[config.mk]
export PLATFORM = ihp-sg13g2
export DESIGN_NAME = asm_fib_param_flat
export DESIGN_NICKNAME = d
export VERILOG_FILES = /design/src/rtl/asm_fib_param_if.sv /design/src/rtl/asm_fib_param.sv /design/src/flat_wrapper.sv
export SDC_FILE = /design/constraint.sdc
export NUM_CORES = 1
export LEC_CHECK = 0
export BUFFER_PORTS_ARGS = -buffer_cell sg13g2_buf_2
export CAP_MARGIN = 0
export CELL_PAD_IN_SITES_DETAIL_PLACEMENT = 2
export CELL_PAD_IN_SITES_GLOBAL_PLACEMENT = 2
export CORE_UTILIZATION = 29
export DETAILED_ROUTE_END_ITERATION = 10
export GPL_TIMING_DRIVEN = 0
export PLACE_DENSITY_LB_ADDON = 0.1
export SYNTH_ARGS = -nofsm -noshare
export SYNTH_HDL_FRONTEND = slang
export SYNTH_SLANG_ARGS = --single-unit
[constraint.sdc]
create_clock -name clk -period 1.46 [get_ports clk]
set_input_delay 0.146 -clock clk [delete_from_list [all_inputs] [get_ports clk]]
set_output_delay 0.146 -clock clk [all_outputs]
set_load 0.005 [all_outputs]
[src/rtl/asm_fib_param_if.sv]
// ---------------------------------------------------------------------------
// asm_fib_param_if
//
// Purpose:
//   Bundles the start/ready/done_tick handshake and the data signals of the
//   iterative Fibonacci engine. Clock and reset stay outside the bundle as
//   plain ports of the engine itself.
//
// Signals:
//   i_start      request, sampled by the engine only while it is idle
//   i_abort      cancel, acted on by the engine only while it computes
//   i_din        Fibonacci index (IN_W bits), captured on the start edge
//   o_ready      high only while the engine is idle
//   o_busy       high only while the engine computes
//   o_done_tick  one-cycle pulse when a result has just been captured
//   o_dout       registered result (OUT_W bits)
//   o_ovf        registered overflow flag belonging to o_dout
//
// Modports:
//   master  the side that requests work (switch logic or a testbench)
//   slave   the Fibonacci engine
// ---------------------------------------------------------------------------
interface asm_fib_param_if #(
    parameter int IN_W  = 4,
    parameter int OUT_W = 7
);
    logic             i_start;
    logic             i_abort;
    logic [IN_W-1:0]  i_din;
    logic             o_ready;
    logic             o_busy;
    logic             o_done_tick;
    logic [OUT_W-1:0] o_dout;
    logic             o_ovf;

    modport master (
        output i_start,
        output i_abort,
        output i_din,
        input  o_ready,
        input  o_busy,
        input  o_done_tick,
        input  o_dout,
        input  o_ovf
    );

    modport slave (
        input  i_start,
        input  i_abort,
        input  i_din,
        output o_ready,
        output o_busy,
        output o_done_tick,
        output o_dout,
        output o_ovf
    );
endinterface

[src/rtl/asm_fib_param.sv]
// ---------------------------------------------------------------------------
// asm_fib_param
//
// Purpose:
//   Parametrised iterative Fibonacci engine written as a three-state ASM
//   (idle / op / done). On a start request it captures an IN_W-bit index and
//   then produces fib(index) into an OUT_W-bit registered result, one
//   addition per clock. Overflow is tracked with a sticky flag; the result
//   either wraps modulo 2^OUT_W (SAT = 0) or saturates to all-ones (SAT = 1).
//   A computation can be cancelled with abort, which leaves the previous
//   result untouched. Sits between the switch inputs and the seven-segment
//   display driver.
//
// Parameters:
//   IN_W   width of the index (default 4)
//   OUT_W  width of the result, at least 2 (default 7)
//   SAT    0 = wrap on overflow, 1 = saturate to all-ones
//
// Ports:
//   clk    system clock, every state change happens on its rising edge
//   reset  asynchronous reset, ACTIVE LOW
//   bus    handshake/data bundle (slave side), see asm_fib_param_if
// ---------------------------------------------------------------------------
module asm_fib_param #(
    parameter int IN_W  = 4,
    parameter int OUT_W = 7,
    parameter bit SAT   = 1'b0
) (
    input  logic           clk,
    input  logic           reset,
    asm_fib_param_if.slave bus
);

    // State encoding of the ASM.
    localparam logic [1:0] S_IDLE = 2'd0;
    localparam logic [1:0] S_OP   = 2'd1;
    localparam logic [1:0] S_DONE = 2'd2;

    logic [1:0]       r_state;
    logic [OUT_W-1:0] r_t0;
    logic [OUT_W-1:0] r_t1;
    logic [IN_W-1:0]  r_n;
    logic             r_of;
    logic [OUT_W-1:0] r_dout;
    logic             r_ovf;

    logic [OUT_W:0]   w_sum;
    logic             w_nZero;
    logic             w_nOne;

    // The adder is one bit wider than the operands so that its top bit is the
    // carry-out; the lower OUT_W bits are already the wrapped sum.
    assign w_sum   = {1'b0, r_t1} + {1'b0, r_t0};
    assign w_nZero = (r_n == '0);
    assign w_nOne  = (r_n == IN_W'(1));

    // Whole ASM in one sequential block. In idle a start loads the seed pair
    // (0, 1) and the index. In op, abort has top priority and simply returns
    // to idle without touching the result registers. Otherwise the pair is
    // advanced until the remaining count reaches one, at which point t1 holds
    // fib(index). An index of zero is handled by forcing t1 to zero on the
    // way out. The result registers are written only on the op->done edge,
    // so dout and ovf always describe the last completed computation.
    always_ff @(posedge clk or negedge reset) begin
        if (!reset) begin
            r_state <= S_IDLE;
            r_t0    <= '0;
            r_t1    <= '0;
            r_n     <= '0;
            r_of    <= 1'b0;
            r_dout  <= '0;
            r_ovf   <= 1'b0;
        end else begin
            case (r_state)
                S_IDLE: begin
                    if (bus.i_start) begin
                        r_t0    <= '0;
                        r_t1    <= OUT_W'(1);
                        r_n     <= bus.i_din;
                        r_of    <= 1'b0;
                        r_state <= S_OP;
                    end
                end
                S_OP: begin
                    if (bus.i_abort) begin
                        r_state <= S_IDLE;
                    end else if (w_nZero) begin
                        // fib(0) = 0; no addition has happened, so no overflow.
                        r_t1    <= '0;
                        r_dout  <= '0;
                        r_ovf   <= 1'b0;
                        r_state <= S_DONE;
                    end else if (w_nOne) begin
                        r_dout  <= (SAT && r_of) ? '1 : r_t1;
                        r_ovf   <= r_of;
                        r_state <= S_DONE;
                    end else begin
                        r_t1 <= w_sum[OUT_W-1:0];
                        r_t0 <= r_t1;
                        r_n  <= r_n - IN_W'(1);
                        r_of <= r_of | w_sum[OUT_W];
                    end
                end
                S_DONE: begin
                    r_state <= S_IDLE;
                end
                default: begin
                    r_state <= S_IDLE;
                end
            endcase
        end
    end

    // Status outputs are pure decodes of the state register, so they carry
    // no combinational path from any input.
    assign bus.o_ready     = (r_state == S_IDLE);
    assign bus.o_busy      = (r_state == S_OP);
    assign bus.o_done_tick = (r_state == S_DONE);
    assign bus.o_dout      = r_dout;
    assign bus.o_ovf       = r_ovf;

endmodule

[src/flat_wrapper.sv]
// flat-port wrapper written by rule: the top's interface ports become plain ports
module asm_fib_param_flat 
#(
    parameter int IN_W  = 4,
    parameter int OUT_W = 7,
    parameter bit SAT   = 1'b0
)
  (clk, reset, bus_i_start, bus_i_abort, bus_i_din, bus_o_ready, bus_o_busy, bus_o_done_tick, bus_o_dout, bus_o_ovf);
  asm_fib_param_if #(.IN_W(IN_W), .OUT_W(OUT_W)) bus_i ();
  input  logic clk;
  input  logic reset;
  input wire logic [$bits(bus_i.i_start)-1:0] bus_i_start;
  input wire logic [$bits(bus_i.i_abort)-1:0] bus_i_abort;
  input wire logic [$bits(bus_i.i_din)-1:0] bus_i_din;
  output wire logic [$bits(bus_i.o_ready)-1:0] bus_o_ready;
  output wire logic [$bits(bus_i.o_busy)-1:0] bus_o_busy;
  output wire logic [$bits(bus_i.o_done_tick)-1:0] bus_o_done_tick;
  output wire logic [$bits(bus_i.o_dout)-1:0] bus_o_dout;
  output wire logic [$bits(bus_i.o_ovf)-1:0] bus_o_ovf;
  assign bus_i.i_start = bus_i_start;
  assign bus_i.i_abort = bus_i_abort;
  assign bus_i.i_din = bus_i_din;
  assign bus_o_ready = bus_i.o_ready;
  assign bus_o_busy = bus_i.o_busy;
  assign bus_o_done_tick = bus_i.o_done_tick;
  assign bus_o_dout = bus_i.o_dout;
  assign bus_o_ovf = bus_i.o_ovf;
  asm_fib_param #(.IN_W(IN_W), .OUT_W(OUT_W), .SAT(SAT)) u_core (.clk(clk), .reset(reset), .bus(bus_i));
endmodule
==> results of run 1 <==
[flip-flops by register name, indices dropped and copies added (netlist names)]
signal             flops
u_core.r_n             4
u_core.bus.o_dout      7
u_core.r_state         2
u_core.r_t0            7
u_core.r_t1            7
u_core.bus.o_ovf       1
u_core.r_of            1
[cell type report]
| cell class | count | area (sq um) |
|---|---|---|
| Clock inverter | 3 | 16.3 |
| Inverter | 13 | 72.6 |
| Clock buffer | 9 | 131 |
| Buffer | 8 | 79.8 |
| Timing Repair Buffer | 33 | 314 |
| Fill cell | 698 | 6400 |
| Sequential cell | 29 | 1420 |
| Multi-Input combinational cell | 141 | 1330 |
[synth_stat cells, types with 3 or more instances]
master     n
a22oi_1    3
and2_1     5
a21oi_1   12
o21ai_1   32
nor3_1     7
xnor2_1    5
dfrbpq_1  29
a221oi_1   4
nor2_1    15
inv_1     12
nand2_1   24
nand3_1   12
buf_2      4
nor2b_1    5
[what timing repair did]
item	in CTS	in global routing
endpoints found under the hold margin	0	0
resized for setup	8	2
setup buffers	0	3
cloned	0	0
pin swaps	0	1
endpoints found under the setup margin	20	9
[critical path: cells and delay by family (launching register included)]
| kind | cells | cell delay (ps) |
|---|---|---|
| and+or+nand+nor | 5 | 500 |
| buffers and inverters | 4 | 490 |
| DFF | 1 | 190 |
| AOI/OAI and AO/OA | 1 | 50 |
[metal layers]
metal | track usage, % | vias up | routed length (um)
Metal3 | 8.73 | 27 | 3120
Metal4 | 0.0519 | 0 | 128
Metal5 | 0 | - | 0
Metal2 | 15.7 | 744 | 4030
Metal1 | - | 774 | -
[metrics by stage]
| step | setup TNS (ps) | setup WS [ps] | power [mW] | instances |
|---|---|---|---|---|
| after floorplan | 0 | 374 | 1.93 | 191 |
| after global placement | 0 | 166 | 2.17 | 209 |
| after detailed placement | -2410 | -349 | 2.26 | 221 |
| after CTS | 0 | 5.02 | 2.74 | 233 |
| after global routing | 0 | 17.6 | 2.91 | 236 |
| final | 0 | 91.3 | 2.75 | 236 |
[power groups by stage]
stage,sequential (mW),clock [mW],combinational [mW]
6_report,1.49,0.461,0.802
5_1_grt,1.51,0.508,0.893
4_1_cts,1.49,0.464,0.783
3_5_place_dp,1.50,0,0.754
3_3_place_gp,1.49,0,0.678
2_1_floorplan,1.46,0,0.466
[cell families (layout without fill, tap and decap cells)]
| group | Yosys count | count (layout) |
|---|---|---|
| AO/OA/AOI/OAI | 54 | 54 |
| flip-flops | 29 | 29 |
| multiplexers | 2 | 2 |
| buffers and inverters | 21 | 66 |
| AND/OR/NAND/NOR | 80 | 80 |
| XOR/XNOR | 5 | 5 |
[worst paths after layout]
check	from	end	cells after the start
setup / recovery	u_core.r_state[1]$_DFFE_PN0P_	u_core.r_n[0]$_DFFE_PN0P_	10
hold / removal	bus_i_din[0]	u_core.r_n[0]$_DFFE_PN0P_	3
setup reg to reg	u_core.r_state[1]$_DFFE_PN0P_	u_core.r_n[0]$_DFFE_PN0P_	10
hold reg to reg	u_core.bus.o_dout[1]$_DFFE_PN0P_	u_core.bus.o_dout[1]$_DFFE_PN0P_	2
max in group asynchronous	reset	u_core.r_t1[6]$_DFFE_PN0P_	4
min in group asynchronous	reset	u_core.r_state[1]$_DFFE_PN0P_	2
==> reports/results.ini, run 1 <==
[die]
rows=26
num_tap_cells=0
die_y_um=135
die_w_um=135
initial_core_util_pct=29.7
io_pins=19
core_region_area_sq_um=9770
die_area_sq_um=18200

[setup_path]
critPathMaxFanout=8
endpoint_kind=register
cp.arrival_ps=1480
cp_slowest_cell=buf_1
cp_cell_sequence=buf_1 -> nor2_1 -> nand2_1 -> buf_1 -> and2_1 -> buf_4 -> buf_2 -> nor3_1 -> a21oi_1 -> nand2_1
cp_slowest_stage_delay_ps=210
start_kind=register
crit_required_ps=1570
ff2ff_setup_slack_ps=90
worstSetupPathType=reg2reg

[placement]
io_buffers=18
post_dp_cell_area_sq_um=3150
hpwl_mm=5.45
gp_congestion=0.438

[cts]
cts.sinks=29
cts_tree=built
clk-insertion-delay-late_ps=230
cts_htree_levels=3
cts_buffers=9
hold_buffers=0
path_clk_slew_ps=40
cts-root-buf=buf_4
clockBufferDepth=2

[finish]
nets=243
layout_common_cells=o21ai_1 (32), dfrbpq_1 (28), buf_2 (24), nand2_1 (24)
num_antenna_cells=0
utilization_pct=34.4
syn_to_final_growth_pct=16.0
finalInstanceArea_sq_um=3360
final_common_cell=o21ai_1
drive_gt1_share_pct=18.6

[synthesis]
syn_area_sq_um=2900
yosys.area.top_type=dfrbpq_1
ys_seq_area_share_pct=49.0
muxShareOfSynthArea_pct=1.25
ys.warnings.count=1
synth-compound-area-share_pct=18.3
synthFlopType=dfrbpq_1
synthTopCellsByArea=dfrbpq_1 (49%), o21ai_1 (10%), nand2_1 (6.0%), nor2_1 (3.8%), a21oi_1 (3.8%)
synthesis.nets=199
ys_ff_latch=29
synth_comb_area_leader=simple AND/OR/NAND/NOR gates
synth.distinct_cells=27
syn_avg_cell_area_sq_um=15.2
yosys.area_share.simple_pct=23.7
netlist_instances=191
synth_top_area_share_pct=49.0
synth_xor_area_share_pct=2.50

[power]
p_sw_mw=0.837
power_frac_comb_pct=29.2
peakVddDrop_mv=6.43
p_int_mw=1.91
clkPwrFrac_pct=16.8
power_density_nw_per_um2=817
p_leak_nw=404
p_seq_share_pct=54.1
swShare_pct=30.4

[sta]
finalHoldViolations=0
rsz0062_at_grt=no
hold_ws_ps=98.7
skew_ps=7.41
fin_crit_sh_pct=93.7
drv_fanout=0
slew_headroom_pct=86.5
finalCriticalPeriod_ps=1370
tightest_slew_ps=339
setup_viol=0
drv_slew=0
fmax_ghz=0.731

[drt]
remaining_drc_errors=0
dr_total_vias=1545
wl_per_cell_um=30.8
firstDrtPassIters=4
routed_via_density=6.55
ant_nets=0
wl_mm=7.27
drtIter0Drc=104

[global_routing]
grt_overflow_total=0
antenna_found_initial=0
grt_pass1_vias=1645
grt_max_degree=9
grt_pass1_wl_mm=11.3
grt_use_total_pct=5.91

[flow_run]
maxCapViolations=0

[outcome]
status=completed

[hold_path]
worstHoldPathType=in2reg

(Power assumes the default switching activity.)
==> run 2, diff against run 1 <==
clock period = 1.39 ns   (was 1.46 ns; I/O delays follow)
==> run 2 against run 1 <==
  * Critical path depth fell by 4
  * Register-to-register slack worse by 30 ps
  * Utilization up 0.33 points
  * Hold slack got worse by 9.3 ps
  * Sequential power grew 5%
  * Design area rose by 0.97%
  * Via count grew 1.0%
  * Count of clock-buffer cells in the layout stayed put
  * Wire length grew 0.59%
  * Critical endpoint is now u_core.r_t1[6]$_DFFE_PN0P_
  * First-iteration DRC count increased by 3.8%
  * Clock power rose by 5.0%
==> reports/results.ini, run 2 (same netlist as run 1, synthesis figures left out) <==
[outcome]
status=completed

[setup_path]
rr_startpoint=u_core.r_t1[2]$_DFFE_PN0P_
worstSetupPathType=reg2reg
rr_endpoint=u_core.r_t1[6]$_DFFE_PN0P_
crit_start=u_core.r_t1[2]$_DFFE_PN0P_
crit_path_frequent_cell=a22oi_1
endpoint_kind=register
start_kind=register
cp_slowest_stage_delay_ps=320  ; +110 ps
crit_required_ps=1480  ; -90 ps
critPathMaxFanout=8  ; unchanged
cp_slowest_cell=nor4_1
cp.arrival_ps=1420  ; -60 ps
ff2ff_setup_slack_ps=60  ; -30 ps
cp_cell_sequence=a21oi_1 -> a221oi_1 -> nor4_1 -> or3_1 -> a22oi_1 -> a22oi_1
cp-endpoint=u_core.r_t1[6]$_DFFE_PN0P_
worst-r2r-cell-count=6  ; -4

[sta]
rsz0062_at_grt=yes
setup_viol=0  ; unchanged
drv_fanout=0  ; unchanged
fin_ws_ps=62.5  ; -28.8 ps
slew_headroom_pct=86.5  ; about the same
fin_crit_sh_pct=95.5  ; +1.8 points
fmax_ghz=0.753  ; +3.1%
tightest_slew_ps=338  ; -1.14 ps
skew_ps=7.42  ; +0.0136 ps
finalHoldViolations=0  ; unchanged
finalCriticalPeriod_ps=1330  ; -41.2 ps
drv_slew=0  ; unchanged

[power]
total_power_mw=2.91  ; +6.0%
p_leak_nw=403  ; -0.39%
power_density_nw_per_um2=858  ; +5.0%
peakVddDrop_mv=6.75  ; +5.0%

[global_routing]
grtUsagemetal2_pct=15.8  ; +0.10 points
use_metal3_pct=8.75  ; +0.020 points
metal4_usage_pct=0.0519  ; unchanged
grt_overflow_total=0  ; unchanged
grt_pass1_vias=1655  ; +0.61%
grt_use_total_pct=5.94  ; +0.028 points
grt_max_degree=9  ; unchanged
antenna_found_initial=0  ; unchanged
grt_pass1_wl_mm=11.4  ; +0.50%
top_usage_layer=Metal2

[finish]
num_antenna_cells=0  ; unchanged
drive_gt1_share_pct=19.8  ; +1.2 points
nets=244  ; +0.41%
syn_to_final_growth_pct=17.1
layout_common_cells=o21ai_1 (32), dfrbpq_1 (27), buf_2 (24), nand2_1 (24)
final_common_cell=o21ai_1
fillers=697  ; -0.14%

[drt]
dr_total_vias=1561  ; +1.0%
wl_per_cell_um=30.9  ; +0.17%
ant_nets=0  ; unchanged
firstDrtPassIters=4  ; unchanged
wl_mm=7.32  ; +0.59%
drtIter0Drc=108  ; +3.8%
routed_via_density=6.59  ; +0.61%
remaining_drc_errors=0  ; unchanged

[cts]
cts_htree_levels=3  ; unchanged
cts.sinks=29  ; unchanged
clockBufferDepth=2  ; unchanged
cts_buffers=9  ; unchanged
cts-root-buf=buf_4
clk-insertion-delay-late_ps=230  ; about the same
path_clk_slew_ps=40  ; about the same
hold_buffers=0  ; unchanged
cts_tree=built

[hold_path]
hp-start=bus_i_din[0]
worstHoldPathType=in2reg

[flow_run]
maxCapViolations=0  ; unchanged

[die]
io_pins=19  ; unchanged
rows=26  ; unchanged
initial_core_util_pct=29.7  ; unchanged
die_y_um=135  ; unchanged
core_region_area_sq_um=9770  ; unchanged
die_area_sq_um=18200  ; unchanged
die_w_um=135  ; unchanged
num_tap_cells=0  ; unchanged

[placement]
gp_congestion=0.438  ; unchanged
io_buffers=18  ; unchanged
dpl_worst_slack_ps=-419  ; -70.0 ps
hpwl_mm=5.45  ; unchanged

[run 2: power by group]
part | internal (mW) | switching [mW]
Clock | 0.243 | 0.241
Combinational | 0.356 | 0.510
Sequential | 1.43 | 0.135
[run 2: repair_timing]
action                                  in CTS  in global routing
endpoints found under the setup margin      20                 18
resized for setup                            8                  6
setup buffers                                2                  3
pin swaps                                    0                  1
[run 2: stage by stage]
| stage | utilization [%] | setup TNS, ps | hold slack, ps | instance area (sq um) | std cells |
|---|---|---|---|---|---|
| finish | 34.8 | 0 | 89.4 | 3390 | 237 |
| global route | 34.8 | -17.4 | 86.8 | 3390 | 237 |
| CTS | 34.2 | 0 | 93.1 | 3340 | 235 |
| detailed placement | 32.3 | -3810 | 281 | 3150 | 221 |
| global placement | 31.4 | 0 | 270 | 3060 | 209 |
| floorplan | - | 0 | 236 | 2900 | 191 |
[run 2: layout make-up]
class / instances / area (sq um) / share of cell area, %
clock buffers: 9 / 131 / 3.85
clock inverters: 3 / 16.3 / 0.481
inverters: 13 / 72.6 / 2.14
repair buffers: 35 / 330 / 9.73
flip-flops and latches: 29 / 1420 / 42.0
plain buffers: 7 / 87.1 / 2.57
multi-input cells: 141 / 1330 / 39.3
[run 2: per-layer routing]
metal   up-vias  share of wire (%)  wire length (um)
Metal1      778                  -                 -
Metal2      754                 55              4030
Metal3       29                 43              3140
Metal4        0                2.0               147
Metal5        -                  0                 0
[run 2: how the worst min path moves through the flow]
stage                     cells past startpoint                          endpoint
after floorplan                               0  u_core.bus.o_dout[0]$_DFFE_PN0P_
after global placement                        2  u_core.bus.o_dout[1]$_DFFE_PN0P_
after detailed placement                      2  u_core.bus.o_dout[2]$_DFFE_PN0P_
after CTS                                     3         u_core.r_n[0]$_DFFE_PN0P_
after global routing                          3         u_core.r_n[0]$_DFFE_PN0P_
final                                         3         u_core.r_n[0]$_DFFE_PN0P_
[run 2: critical path: cells and delay by family, from the launching register on]
kind | cells | cell delay [ps]
AND/OR/NAND/NOR | 2 | 500
AO/OA/AOI/OAI | 4 | 430
flip-flops | 1 | 260
==> run 3, diff against run 2 <==
RECOVER_POWER = 100   (was default)
==> run 3 against run 2 <==
  * Total power decreased by 1.0%
  * Count of clock-buffer cells in the layout unchanged
  * Register-to-register slack about the same
  * Combinational power decreased by 2.9%
  * Sequential power about the same
  * Largest cell class unchanged
  * Highest routed layer is now Metal5
  * Cell count unchanged
==> reports/results.ini, run 3 (same netlist as run 1, synthesis figures left out) <==
[outcome]
status=completed

[power]
peakVddDrop_mv=4.07  ; -40%
p_leak_nw=403  ; +0.22%
total_power_mw=2.88  ; -1.0%
power_density_nw_per_um2=857  ; -0.14%

[finish]
multiInputGateArea_sq_um=1330  ; -0.54%
syn_to_final_growth_pct=16.0
layout_common_cells=o21ai_1 (32), dfrbpq_1 (28), nand2_1 (24), buf_1 (22), inv_1 (16)
drive_gt1_share_pct=13.9  ; -5.9 points
num_antenna_cells=0  ; unchanged
fillers=701  ; +0.57%
nets=244  ; unchanged
seqCellArea_sq_um=1420  ; -0.13%
final_common_cell=o21ai_1

[drt]
routed_via_density=6.54  ; -0.77%
ant_nets=0  ; unchanged
wl_mm=7.26  ; -0.72%
wl_per_cell_um=30.6  ; -0.72%
remaining_drc_errors=0  ; unchanged
firstDrtPassIters=4  ; unchanged
drtIter0Drc=90  ; -17%
dr_total_vias=1549  ; -0.77%

[die]
core_region_area_sq_um=9770  ; unchanged
io_pins=19  ; unchanged
die_area_sq_um=18200  ; unchanged
rows=26  ; unchanged
die_y_um=135  ; unchanged
die_w_um=135  ; unchanged
num_tap_cells=0  ; unchanged
initial_core_util_pct=29.7  ; unchanged

[setup_path]
ff2ff_setup_slack_ps=70  ; about the same
critPathMaxFanout=8  ; unchanged
worstSetupPathType=reg2reg
crit_required_ps=1500  ; +20 ps
start_kind=register
cp_slowest_cell=dfrbpq_1
cp.arrival_ps=1430  ; about the same
endpoint_kind=register
cp_slowest_stage_delay_ps=190  ; -130 ps
crit_path_frequent_cell=buf_4
cp_cell_sequence=nand2b_1 -> buf_4 -> buf_4 -> or3_1 -> buf_2 -> and2_1 -> buf_4 -> buf_2 -> nor2_1 -> o21ai_1 -> o21ai_1

[placement]
hpwl_mm=5.45  ; unchanged
gp_congestion=0.438  ; unchanged
io_buffers=18  ; unchanged

[sta]
skew_ps=7.21  ; -0.205 ps
rsz0062_at_grt=yes
fmax_ghz=0.760  ; +0.90%
finalHoldViolations=0  ; unchanged
drv_slew=0  ; unchanged
tns_ps=0  ; unchanged
fin_crit_sh_pct=94.7  ; -0.85 points
drv_fanout=0  ; unchanged
tightest_slew_ps=338  ; +0.336 ps
hold_ws_ps=92.4  ; +2.97 ps
slew_headroom_pct=86.5  ; about the same
setup_viol=0  ; unchanged
finalCriticalPeriod_ps=1320  ; -11.8 ps

[global_routing]
grt_overflow_total=0  ; unchanged
grt_use_total_pct=5.94  ; unchanged
grt_max_degree=9  ; unchanged
grt_pass1_wl_mm=11.4  ; unchanged
antenna_found_initial=0  ; unchanged
grt_pass1_vias=1655  ; unchanged

[cts]
cts_tree=built
path_clk_slew_ps=40  ; about the same
clockBufferDepth=2  ; unchanged
clk-insertion-delay-late_ps=230  ; about the same
cts_buffers=9  ; unchanged
cts.sinks=29  ; unchanged
cts-root-buf=buf_4
cts_htree_levels=3  ; unchanged

[flow_run]
maxCapViolations=0  ; unchanged

[hold_path]
worstHoldPathType=in2reg

## run 3: area by class of cell
| cell class | count | share of cell area [%] |
|---|---|---|
| inverter | 13 | 2.10 |
| sequential | 29 | 42.3 |
| multi-input combinational | 141 | 39.4 |
| buffer | 7 | 2.54 |
| clock inverter | 3 | 0.485 |
| clock buffer | 9 | 3.88 |
| timing repair buffer | 35 | 9.28 |
## run 3: final timing paths
path / startpoint / endpoint / cells after the start
min in group asynchronous: reset / u_core.r_state[1]$_DFFE_PN0P_ / 2
hold reg to reg: u_core.bus.o_dout[1]$_DFFE_PN0P_ / u_core.bus.o_dout[1]$_DFFE_PN0P_ / 2
setup / recovery: u_core.r_state[1]$_DFFE_PN0P_ / u_core.r_t1[0]$_DFFE_PN0P_ / 11
max in group asynchronous: reset / u_core.r_t1[6]$_DFFE_PN0P_ / 4
hold / removal: bus_i_din[0] / u_core.r_n[0]$_DFFE_PN0P_ / 3
setup reg to reg: u_core.r_state[1]$_DFFE_PN0P_ / u_core.r_t1[0]$_DFFE_PN0P_ / 11
## run 3: where the power goes
part / internal, mW / switching (mW)
logic: 0.338 / 0.503
clock network: 0.243 / 0.238
registers: 1.43 / 0.133
## run 3: metal layers
metal   track usage (%)  routed length (um)
Metal5                0                  21
Metal3             8.75                3080
Metal2             15.8                4010
Metal4           0.0519                 155
## run 3: what timing repair did
| action | 4_1_cts | 5_1_grt |
|---|---|---|
| setup buffers | 2 | 3 |
| pin swaps | 0 | 1 |
| setup endpoints to repair | 20 | 18 |
| gates resized for setup | 8 | 6 |
| hold buffers | 0 | 0 |
## run 3: critical path: cells and delay by family, from the launching register on
| family | cells | cell delay, ps |
|---|---|---|
| and+or+nand+nor | 4 | 310 |
| AOI/OAI and AO/OA | 2 | 160 |
| DFF | 1 | 190 |
| buffers and inverters | 5 | 530 |
## run 3: metrics by stage
| step | cells | util [%] | instance area (sq um) | worst slack [ps] |
|---|---|---|---|---|
| detailed placement | 221 | 32.3 | 3150 | -419 |
| global placement | 209 | 31.4 | 3060 | 96.4 |
| floorplan | 191 | - | 2900 | 304 |
| finish | 237 | 34.4 | 3360 | 74.3 |
| global route | 237 | 34.4 | 3360 | -16.0 |
| CTS | 235 | 34.2 | 3340 | 16.2 |
